[config.mk]
export PLATFORM = asap7
export DESIGN_NAME = lsu_membuf
export DESIGN_NICKNAME = d
export VERILOG_FILES = /design/src/rtl/lsu_membuf.sv
export SDC_FILE = /design/constraint.sdc
export NUM_CORES = 1
export LEC_CHECK = 0
export BUFFER_PORTS_ARGS = -buffer_cell BUFx2_ASAP7_75t_R
export CORE_ASPECT_RATIO = 0.75
export CORE_MARGIN = 1.2
export CORE_UTILIZATION = 35
export CORNER = TC
export DETAILED_ROUTE_END_ITERATION = 7
export GPL_TIMING_DRIVEN = 0
export PLACE_DENSITY = 0.62
export SYNTH_ARGS = -nofsm -noshare
export SYNTH_HDL_FRONTEND = slang
export SYNTH_SLANG_ARGS = --single-unit
[constraint.sdc]
# times in ps, capacitances in fF
create_clock -name clk -period 340 [get_ports clk]
set_input_delay 51 -clock clk [delete_from_list [all_inputs] [get_ports clk]]
set_output_delay 51 -clock clk [all_outputs]
set_load 2 [all_outputs]
[src/rtl/lsu_membuf.sv]
// ---------------------------------------------------------------------------
// lsu_membuf
// Load/store unit that sits between the core's memory stage and the data
// memory port. Stores are posted into a small FIFO write buffer and drained
// in the background; loads wait for the buffer to empty (strict store-to-load
// ordering, no forwarding), then issue one read and return an extended result.
//
// Parameters:
//   N      datapath/address width (32 or 64)
//   DEPTH  store buffer entries (power of two, >= 2)
//
// Ports:
//   clk, reset        rising-edge clock, asynchronous active-low reset
//   req_*             memory-stage request (valid, we, size, unsigned, addr, wdata)
//   stall             hold memory stage and earlier stages
//   load_valid/data   one-cycle load completion pulse and extended result
//   mem_*             ready/valid memory port (addr, wdata, mask, we, rdata, rvalid)
//   misalign          misaligned-access pulse
//
// Optional feature macro: LSU_MISALIGN_TRAP_EN
//   defined   : misaligned accesses pulse misalign and are dropped
//   undefined : low address bits are forced to the size alignment, misalign = 0
// ---------------------------------------------------------------------------
module lsu_membuf #(
    parameter int N     = 64,
    parameter int DEPTH = 4
) (
    input  logic           clk,
    input  logic           reset,
    input  logic           req_valid,
    input  logic           req_we,
    input  logic [1:0]     req_size,
    input  logic           req_unsigned,
    input  logic [N-1:0]   req_addr,
    input  logic [N-1:0]   req_wdata,
    output logic           stall,
    output logic           load_valid,
    output logic [N-1:0]   load_data,
    output logic           mem_valid,
    input  logic           mem_ready,
    output logic           mem_we,
    output logic [N-1:0]   mem_addr,
    output logic [N-1:0]   mem_wdata,
    output logic [N/8-1:0] mem_mask,
    input  logic           mem_rvalid,
    input  logic [N-1:0]   mem_rdata,
    output logic           misalign
);

    localparam int NB = N / 8;
    localparam int OW = $clog2(NB);
    localparam int PW = $clog2(DEPTH);

    typedef enum logic [2:0] {IDLE, DRAIN, LREQ, LWAIT, LDONE} state_t;

    state_t         state;

    logic [N-1:0]   buf_addr  [DEPTH];
    logic [N-1:0]   buf_wdata [DEPTH];
    logic [NB-1:0]  buf_mask  [DEPTH];
    logic [PW-1:0]  head;
    logic [PW-1:0]  tail;
    logic [PW:0]    count;
    logic           full;
    logic           empty;

    logic [1:0]     size_eff;
    logic [N-1:0]   lowmask;
    logic [N-1:0]   addr_al;
    logic [OW-1:0]  offset;
    logic [NB-1:0]  mask_base;
    logic [NB-1:0]  req_mask;
    logic [N-1:0]   req_lanes;
    logic [N-1:0]   req_wmasked;

    logic           new_req;
    logic           drop;
    logic           st_req;
    logic           ld_req;
    logic           push;
    logic           pop;
    logic           drain_act;

    logic [N-1:0]   load_addr;
    logic [OW-1:0]  load_off;
    logic [1:0]     load_size;
    logic           load_uns;
    logic [N-1:0]   rshift;
    logic [N-1:0]   ext;

    // Decode the request: effective size (dword folds to word on a 32-bit
    // datapath), size-aligned address, lane offset, byte mask and the write
    // data replicated across every lane and then masked down to the target bytes.
    always_comb begin
        size_eff = (N == 32 && req_size == 2'd3) ? 2'd2 : req_size;
        case (size_eff)
            2'd0:    begin lowmask = '0;     mask_base = NB'(8'h01); end
            2'd1:    begin lowmask = N'(1);  mask_base = NB'(8'h03); end
            2'd2:    begin lowmask = N'(3);  mask_base = NB'(8'h0F); end
            default: begin lowmask = N'(7);  mask_base = NB'(8'hFF); end
        endcase
        addr_al  = req_addr & ~lowmask;
        offset   = addr_al[OW-1:0];
        req_mask = mask_base << offset;
        case (size_eff)
            2'd0:    req_lanes = {NB{req_wdata[7:0]}};
            2'd1:    req_lanes = {(N/16){req_wdata[15:0]}};
            2'd2:    req_lanes = {(N/32){req_wdata[31:0]}};
            default: req_lanes = req_wdata;
        endcase
        for (int b = 0; b < NB; b++) begin
            req_wmasked[8*b +: 8] = req_mask[b] ? req_lanes[8*b +: 8] : 8'h00;
        end
    end

    // Misaligned accesses are either trapped and dropped, or simply proceed
    // with the already size-aligned address computed above.
`ifdef LSU_MISALIGN_TRAP_EN
    logic mis;
    assign mis  = |(req_addr & lowmask);
    assign drop = new_req & mis;
`else
    assign drop = 1'b0;
`endif
    assign misalign = drop;

    // Requests are only examined in IDLE; while the load FSM is busy the
    // pipeline is stalled and the presented request is the load in flight.
    // A full buffer blocks the store even if the head pops this same cycle.
    assign full      = (count == (PW+1)'(DEPTH));
    assign empty     = (count == '0);
    assign new_req   = req_valid & (state == IDLE);
    assign st_req    = new_req & req_we & ~drop;
    assign ld_req    = new_req & ~req_we & ~drop;
    assign push      = st_req & ~full;
    assign drain_act = ((state == IDLE) || (state == DRAIN)) && !empty;
    assign pop       = drain_act & mem_ready;

    assign stall = (st_req & full) | ld_req |
                   (state == DRAIN) | (state == LREQ) | (state == LWAIT);

    // The memory port shows the buffer head while draining, the load word
    // address in LREQ, and zeros otherwise. Everything is derived from
    // registers, so the request stays stable until mem_ready.
    assign mem_valid = drain_act | (state == LREQ);
    assign mem_we    = drain_act;
    assign mem_addr  = drain_act ? buf_addr[head] :
                       (state == LREQ) ? load_addr : '0;
    assign mem_mask  = drain_act ? buf_mask[head] :
                       (state == LREQ) ? '1 : '0;
    assign mem_wdata = drain_act ? buf_wdata[head] : '0;

    // Buffer payload storage; needs no reset because head/tail/count decide
    // which entries are live.
    always_ff @(posedge clk) begin
        if (push) begin
            buf_addr[tail]  <= {addr_al[N-1:OW], {OW{1'b0}}};
            buf_wdata[tail] <= req_wmasked;
            buf_mask[tail]  <= req_mask;
        end
    end

    // FIFO pointers and occupancy count.
    always_ff @(posedge clk or negedge reset) begin
        if (!reset) begin
            head  <= '0;
            tail  <= '0;
            count <= '0;
        end else begin
            if (push) tail <= tail + PW'(1);
            if (pop)  head <= head + PW'(1);
            case ({push, pop})
                2'b10:   count <= count + (PW+1)'(1);
                2'b01:   count <= count - (PW+1)'(1);
                default: count <= count;
            endcase
        end
    end

    // Shift the returned word so the addressed bytes sit at bit 0, then
    // sign- or zero-extend from the access size.
    always_comb begin
        rshift = mem_rdata >> {load_off, 3'b000};
        case (load_size)
            2'd0:    ext = load_uns ? N'(rshift[7:0])  : N'($signed(rshift[7:0]));
            2'd1:    ext = load_uns ? N'(rshift[15:0]) : N'($signed(rshift[15:0]));
            2'd2:    ext = load_uns ? N'(rshift[31:0]) : N'($signed(rshift[31:0]));
            default: ext = rshift;
        endcase
    end

    // Load FSM: capture the load in IDLE, wait out the store buffer, issue
    // the read, wait for data, then pulse load_valid for exactly one cycle
    // (LDONE), during which stall is low so the pipeline moves on.
    always_ff @(posedge clk or negedge reset) begin
        if (!reset) begin
            state      <= IDLE;
            load_valid <= 1'b0;
            load_data  <= '0;
            load_addr  <= '0;
            load_off   <= '0;
            load_size  <= 2'd0;
            load_uns   <= 1'b0;
        end else begin
            load_valid <= 1'b0;
            case (state)
                IDLE: begin
                    if (ld_req) begin
                        load_addr <= {addr_al[N-1:OW], {OW{1'b0}}};
                        load_off  <= offset;
                        load_size <= size_eff;
                        load_uns  <= req_unsigned;
                        state     <= empty ? LREQ : DRAIN;
                    end
                end
                DRAIN: begin
                    if (empty) state <= LREQ;
                end
                LREQ: begin
                    if (mem_ready) state <= LWAIT;
                end
                LWAIT: begin
                    if (mem_rvalid) begin
                        load_data  <= ext;
                        load_valid <= 1'b1;
                        state      <= LDONE;
                    end
                end
                default: begin
                    state <= IDLE;
                end
            endcase
        end
    end

endmodule
==> results of run 1 <==
-- worst max-delay path: cells and delay by family (launching register included) --
| family | cells | cell delay [ps] |
|---|---|---|
| and+or+nand+nor | 1 | 9 |
| AOI/OAI and AO/OA | 2 | 68 |
| buffers and inverters | 5 | 118 |
| DFF | 1 | 60 |
-- power breakdown --
group          total (W)  switching, W  internal [W]  leakage (nW)
clock network    0.00212      0.000898       0.00122          31.5
logic            0.00798       0.00385       0.00413           326
registers        0.00521      0.000790       0.00442           147
total             0.0153       0.00554       0.00977           505
-- cells by family after synthesis --
family	count (synthesis)	share of synthesized area, %
buffers and inverters	712	8.62
other	2	0.0174
xor gates and xnor gates	6	0.192
and+or+nand+nor	1137	19.9
DFF	674	41.7
AOI/OAI and AO/OA	1428	29.6
-- metrics by stage --
stage / hold slack (ps) / utilization [%] / std cells / setup slack, ps
after global routing: 4.02 / 41.9 / 5040 / -83.9
after global placement: 56.8 / 38.6 / 4805 / -50.3
final: 9.85 / 41.9 / 5040 / -68.6
after CTS: 0.00472 / 41.7 / 5038 / -75.8
after floorplan: 29.8 / - / 4103 / 16.9
after detailed placement: 57.1 / 38.7 / 4807 / -49.0
-- sequential cells by signal (all words and copies together), names as in the netlist --
signal      cells
load_addr      61
load_valid      1
tail            2
count           3
head            2
load_data      64
load_uns        1
buf_addr      244
state           3
buf_wdata     256
load_off        3
buf_mask       32
load_size       2
-- repair_timing --
item / in CTS / in global routing
hold buffers: 144 / 0
hold endpoints to repair: 342 / 0
setup buffers: 9 / 2
pin swaps: 33 / 40
endpoints found under the setup margin: 726 / 795
cloned: 9 / 0
gates resized for setup: 339 / 61
-- Yosys cell counts (all sizes together) --
master	number	area share, %
AO22	9	0.24
DFFHQN	532	31
OR4	1	0.020
OR5	1	0.023
AND4	6	0.13
AO211	2	0.093
DFFASRHQN	142	11
TIEHI	1	0.0087
OAI21	30	0.70
XNOR2	4	0.13
AOI211	4	0.14
AOI22	65	1.9
OR3	17	0.30
AO221	8	0.23
OA211	248	5.8
OA21	171	3.5
AO32	1	0.023
OA33	7	0.20
OR2	45	0.79
AO21	708	12
NAND2	254	4.4
TIELO	1	0.0087
NOR2	460	8.0
AOI21	110	2.6
AND3	64	1.1
OA22	4	0.12
OAI22	61	1.8
INV	384	3.4
AND2	289	5.0
XOR2	2	0.064
BUF	328	5.3
-- worst paths after layout --
| path | startpoint | end | slack, ps | depth (start not counted) |
|---|---|---|---|---|
| hold reg to reg | load_data[52] | load_data[52] | 57 | 1 |
| setup reg to reg | state[1] | buf_wdata[2][22] | -43 | 11 |
| hold / removal | req_addr[60] | buf_addr[2][57] | 10 | 3 |
| setup / recovery | head[0] | mem_wdata[29] | -69 | 8 |
| max in group asynchronous | reset | load_addr[62] | 217 | 4 |
| min in group asynchronous | reset | load_addr[17] | 26 | 4 |
-- layer usage --
metal | track usage, % | vias up | wire length, microns
M3 | 22.2 | 2789 | 7350
M7 | 0 | - | 2
M4 | 3.07 | 475 | 1670
M6 | 0 | 10 | 0
M2 | 26.5 | 22000 | 6040
M5 | 2.97 | 10 | 728
M1 | - | 14500 | -
-- cell usage in the layout (no fill, tap or decap), types with 61 or more instances in the layout --
cell,synthesis,layout
BUFx2_ASAP7_75t_R,245,643
NAND2x1_ASAP7_75t_R,253,246
DFFASRHQNx1_ASAP7_75t_R,142,142
TIEHIx1_ASAP7_75t_R,1,142
NOR2x1_ASAP7_75t_R,460,459
INVx1_ASAP7_75t_R,384,380
AO21x1_ASAP7_75t_R,703,700
OA211x2_ASAP7_75t_R,248,248
OAI22x1_ASAP7_75t_R,61,61
DFFHQNx1_ASAP7_75t_R,532,532
AOI21x1_ASAP7_75t_R,110,110
AND2x2_ASAP7_75t_R,289,289
AND3x1_ASAP7_75t_R,63,61
BUFx6f_ASAP7_75t_R,6,85
BUFx3_ASAP7_75t_R,65,105
AOI22x1_ASAP7_75t_R,65,65
OA21x2_ASAP7_75t_R,171,171
-- final cells by class --
type	instances	area share, %
buffer	328	5.76
clock buffer	56	3.09
clock inverter	13	0.387
inverter	384	2.85
multi-input combinational	2571	42.2
sequential	674	35.3
tap	301	1.48
tie	146	1.08
timing repair buffer	567	7.90
==> out/results.md, run 1 <==
| Stage | Quantity | Value |
|:---|:---|:---|
| sta | Maximum achievable frequency | 2450 MHz |
| clock network | H-tree level count | 2 |
| outcome | Run status | finished, violations left |
| finish | Area grow syn2layout | 18.1% |
| power | Highest ir drop seen on vdd | 13.3 mV |
| sta | Hold violation count in the final report | 0 |
| routing | Total wire length after detailed routing | 15,800 microns |
| routing | Initial DRT Pass Iterations | 4 |
| floorplanning | Die extent in y | 35.2 microns |
| floorplanning | Chip Width | 46.1 microns |
| routing | DRC violation count after routing | 0 |
| sta | Setup repair after global routing missed its margin | yes |
| critical path | Data arrival at the endpoint of the critical path | 358 ps |
| sta | Share of the cycle needed by the critical path after routing | 120% |
| finish | Antenna cells | 0 |
| routing | Vias/cell | 7.89 |
| critical path | Maximum cell stage delay along the critical path | 60 ps |
| logic synthesis | Synth Instances | 3,959 |
| place | Count of port buffers added during placement | 401 |
| sta | Total Negative Setup Slacks | -21,819 ps |
| finish | Final Net Count | 4,911 |
| critical path | Critical Path, Cell by Cell | BUFx6f -> BUFx12f -> BUFx12f -> BUFx12f -> NAND2x1 -> OA211x2 -> OA21x2 -> BUFx6f |
| finish | Proportion of layout cells with a drive suffix above 1 | 37.2% |
| clock network | Clock Latency Late Sink | 89 ps |
| finish | Footprint of the multi-input gates | 250 sq um |
| power | Leak | 505 nW |
| sta | Worst setup skew after layout | 9.76 ps |
| routing | Number of violations reported at the end of detailed-routing iteration 0 | 863 |
| flow run | Max-cap violations | 0 |
| outcome | Failing checks | negative setup slack |
| global routing | Vias in the first global route | 34,400 |
| floorplanning | Initial core utilization | 35.5% |
| finish | Number of fillers in the final layout | 7,106 |
| floorplanning | Die area | 1620 sq um |
| critical path | Critical path endpoint category | output pin |
| sta | Final setup violation count | 786 |
| power | Power density over the cells | 25,900 nW/um^2 |
| place | Standard cell area after detailed placement | 547 sq um |
| clock network | Clock tree from TritonCTS | done |
| min path | Hold Path Class | in -> reg |
| logic synthesis | Distinct cell type count after synthesis | 39 |
| clock network | Clock-pin transition on the worst setup and hold timing paths | 17 ps |
| sta | Actual transition at the worst max-transition pin | 218 ps |
| sta | Fin worst setup slack | -68.6 ps |
| floorplanning | Core Box Area | 1410 sq um |
| critical path | Critical path class | reg -> out |
| place | Final RePlAce weighted congestion | 0.629 |
| floorplanning | Ports placed on the boundary | 406 |
| global routing | First-pass GRT wire length | 22,100 microns |
| place | HPWL Detailed | 11,700 microns |
| clock network | Master cell of the clock root buffer | BUFx16f_ASAP7_75t_R |
| clock network | Clock sink total | 674 |
| finish | Post-Layout Inst Area | 592 sq um |
| logic synthesis | Sequential-to-total area share from yosys stat | 41.7% |
| critical path | Crit Path Max Fanout | 7 |
| finish | Sequential standard cell area | 209 sq um |
| floorplanning | Standard-cell row count | 120 |
| critical path | Startpoint class of the critical path | flop |
| logic synthesis | Yosys warns | 1 |
| sta | Count of pins over their slew limit | 0 |
| routing | Post-route ant nets | 0 |
| global routing | Global router's overall resource usage | 11.2% |
| global routing | Total global routing overflow | 0 |
| clock network | Maximum buffer depth of the clock tree | 3 |
| routing | DR WL/cell | 3.13 microns |
| logic synthesis | Cell area after technology mapping | 501 sq um |
| clock network | Num CTS Buffers | 38 |
| logic synthesis | Average size of a mapped cell | 0.127 sq um |
| routing | Vias post-DR | 39,800 |
| power | Final Total Pwr | 0.0153 W |
| sta | Relative slew margins | 31.8% |
| critical path | Dominant cell type by count on the critical path | BUFx12f_ASAP7_75t_R |
| global routing | Maximum number of pins on one net before global-route repair | 55 |
| logic synthesis | Yosys reg bits | 674 |
| critical path | Data required time at the worst endpoint | 289 ps |
| sta | Final critical-path required period | 409 ps |
| critical path | Critical Path Slowest Stage Cell | DFFASRHQNx1_ASAP7_75t_R |
No activity file was read; power rests on OpenSTA's default activity.
==> run 2: changes to the inputs <==
BUFFER_PORTS_ARGS = not set   (was -buffer_cell BUFx2_ASAP7_75t_R)
CORE_UTILIZATION = 49   (was 35)
DONT_BUFFER_PORTS = 1   (was not set)
PLACE_DENSITY = 0.74   (was 0.62)
SETUP_SLACK_MARGIN = 10.0   (was not set)
==> out/results.md, run 2 (synthesized netlist as in run 1, its figures left out) <==
| Stage | Quantity | Value | Delta |
|:---|:---|:---|:---|
| outcome | Run status | finished, violations left |  |
| outcome | Failing checks | negative setup slack |  |
| global routing | Total global routing overflow | 0 | unchanged |
| floorplanning | Ports placed on the boundary | 406 | unchanged |
| routing | Total wire length after detailed routing | 14,700 microns | -6.8% |
| finish | Most frequent cells in the layout | 695 x AO21x1_ASAP7_75t_R, 532 x DFFHQNx1_ASAP7_75t_R, 458 x NOR2x1_ASAP7_75t_R |  |
| clock network | Clock tree from TritonCTS | done |  |
| global routing | Global router's overall resource usage | 14.3% | +3.1 points |
| flow run | Max-cap violations | 0 | unchanged |
| finish | Flip-flop count of the largest register, all copies and words added | 256 | unchanged |
| clock network | Clock Latency Late Sink | 102 ps | +14 ps |
| floorplanning | Chip Width | 39.3 microns | -15% |
| floorplanning | Standard-cell row count | 102 | -15% |
| sta | Worst hold margin | 3.03 ps | -6.82 ps |
| sta | Count of pins over their slew limit | 0 | unchanged |
| finish | Most flop-heavy register | buf_wdata |  |
| clock network | Num CTS Buffers | 37 | -2.6% |
| critical path | Critical path endpoint category | output pin |  |
| power | Power density over the cells | 24,900 nW/um^2 | -3.7% |
| min path | Hold Path Class | in -> async |  |
| power | Highest ir drop seen on vdd | 10.8 mV | -19% |
| routing | Number of violations reported at the end of detailed-routing iteration 0 | 917 | +6.3% |
| sta | Total Negative Setup Slacks | -13,705 ps | +8114 ps |
| sta | Maximum achievable frequency | 2510 MHz | +2.4% |
| floorplanning | Die area | 1180 sq um | -27% |
| routing | DRC violation count after routing | 0 | unchanged |
| clock network | Master cell of the clock root buffer | BUFx8_ASAP7_75t_R |  |
| critical path | Launch instance of the worst register-to-register path | state[1] |  |
| sta | Relative slew margins | 39.7% | +7.9 points |
| sta | Hold violation count in the final report | 0 | unchanged |
| place | HPWL Detailed | 10,400 microns | -11% |
| global routing | Maximum number of pins on one net before global-route repair | 128 | +130% |
| routing | Routed length on M4 | 2550 microns | +52% |
| routing | Post-route ant nets | 0 | unchanged |
| place | Placed Cells incl. Taps | 4,359 | -9.3% |
| routing | Vias post-DR | 39,200 | -1.4% |
| sta | Worst setup skew after layout | 11.2 ps | +1.42 ps |
| floorplanning | Die extent in y | 30.1 microns | -14% |
| clock network | H-tree level count | 2 | unchanged |
| global routing | Vias in the first global route | 33,200 | -3.5% |
| critical path | Crit Path Max Fanout | 10 | +3 |
| floorplanning | Core Box Area | 1020 sq um | -28% |
| clock network | Maximum buffer depth of the clock tree | 3 | unchanged |
| place | Standard cell area after detailed placement | 515 sq um | -5.8% |
| finish | Antenna cells | 0 | unchanged |
| sta | Actual transition at the worst max-transition pin | 193 ps | -25.3 ps |
| place | Setup Slack @ Placement | -39.2 ps | +9.80 ps |
| critical path | Data required time at the worst endpoint | 289 ps | about the same |
| finish | Area grow syn2layout | 12.2% |  |
| place | Count of port buffers added during placement | 0 | -100% |
| sta | Final critical-path required period | 399 ps | -9.44 ps |
| sta | Share of the cycle needed by the critical path after routing | 117% | -2.8 points |
| finish | Most common library cell in the layout ignoring fill and taps | AO21x1_ASAP7_75t_R |  |
| critical path | Launching instance or port of the critical path | head[0] |  |
| floorplanning | Initial core utilization | 49.4% | +14 points |
| place | Final RePlAce weighted congestion | 0.633 | +0.52% |
| global routing | First-pass GRT wire length | 20,900 microns | -5.3% |
| finish | Proportion of layout cells with a drive suffix above 1 | 33.4% | -3.7 points |
| power | Leak | 467 nW | -7.5% |
| finish | Registers with the most flip-flops | buf_wdata (256), buf_addr (244), load_data (64) |  |
| critical path | Critical path class | reg -> out |  |
| critical path | Worst reg2reg setup slack | -33 ps | +10 ps |
| sta | Setup repair after global routing missed its margin | yes |  |
| sta | Fin worst setup slack | -59.1 ps | +9.44 ps |
| routing | DR WL/cell | 3.11 microns | -0.73% |
| critical path | Startpoint class of the critical path | flop |  |
| routing | Vias/cell | 8.30 | +5.1% |
| routing | Detailed-routed wire length on M3 | 6470 microns | -12% |
| clock network | Clock sink total | 674 | unchanged |
| finish | Number of standard cells in the final layout excluding fillers | 4,730 | -6.2% |
| sta | Final setup violation count | 647 | -18% |
| finish | Final Net Count | 4,649 | -5.3% |
| routing | Initial DRT Pass Iterations | 4 | unchanged |
| routing | M2 WL | 5080 microns | -16% |
| finish | Post-Layout Inst Area | 562 sq um | -5.0% |
| finish | Number of fillers in the final layout | 5,118 | -28% |
| critical path | Data arrival at the endpoint of the critical path | 348 ps | -9 ps |
| clock network | Clock-pin transition on the worst setup and hold timing paths | 18 ps | about the same |
==> run 2: cell count changes in the layout (fill, tap and decap cells not counted), sizes merged <==
cell,previous run,this run
INV,394,392
BUF,951,688
==> run 2: area by class of cell <==
type	count	area, sq um	area share (%)
tie	146	6.39	1.14
clock buffer	54	13.7	2.43
buffer	327	34.0	6.04
multi-input combinational	2571	250	44.4
tap	256	7.46	1.33
timing repair buffer	307	23.7	4.21
sequential	674	209	37.2
inverter	384	16.9	3.00
clock inverter	11	1.78	0.316
==> run 2: worst max-delay path, stage by stage, from the launching register on <==
cell	delay, ps
DFFASRHQNx1_ASAP7_75t_R	60
BUFx6f_ASAP7_75t_R	25
BUFx4f_ASAP7_75t_R	32
BUFx4f_ASAP7_75t_R	39
NAND2x1_ASAP7_75t_R	12
OA211x2_ASAP7_75t_R	36
OA21x2_ASAP7_75t_R	29
==> run 2: timing repair <==
item | in CTS | in global routing
setup buffers | 9 | 0
hold endpoints to repair | 668 | 26
endpoints found under the setup margin | 782 | 792
hold buffers | 288 | 3
pin swaps | 19 | 12
cloned | 5 | 1
==> run 2: power breakdown <==
| group | switching (W) | internal, W | leakage, nW | total [W] |
|---|---|---|---|---|
| logic | 0.00360 | 0.00348 | 297 | 0.00709 |
| registers | 0.000794 | 0.00441 | 147 | 0.00521 |
| clock network | 0.000851 | 0.000858 | 22.5 | 0.00171 |
==> run 2: path summary, 6_finish.rpt <==
check                                         to  depth (start not counted)
worst min register to register      load_data[1]                          1
worst min-delay path               load_data[50]                          4
worst max register to register  buf_wdata[2][36]                         10
worst max-delay path               mem_wdata[20]                          6
min in group clk                 buf_addr[1][34]                          4
max in group asynchronous          load_addr[52]                          5
==> run 2: layer usage <==
layer | GRT usage, % | vias up
M7 | 0 | -
M6 | 0.487 | 2
M3 | 26.8 | 3495
M4 | 6.44 | 556
M5 | 2.70 | 54
M1 | - | 14000
M2 | 34.1 | 21200
==> run 2: stage by stage <==
step / power, W / util [%]
floorplan: 0.0109 / -
global placement: 0.0118 / 50.7
detailed placement: 0.0119 / 50.7
CTS: 0.0139 / 55.2
global route: 0.0144 / 55.4
finish: 0.0140 / 55.4
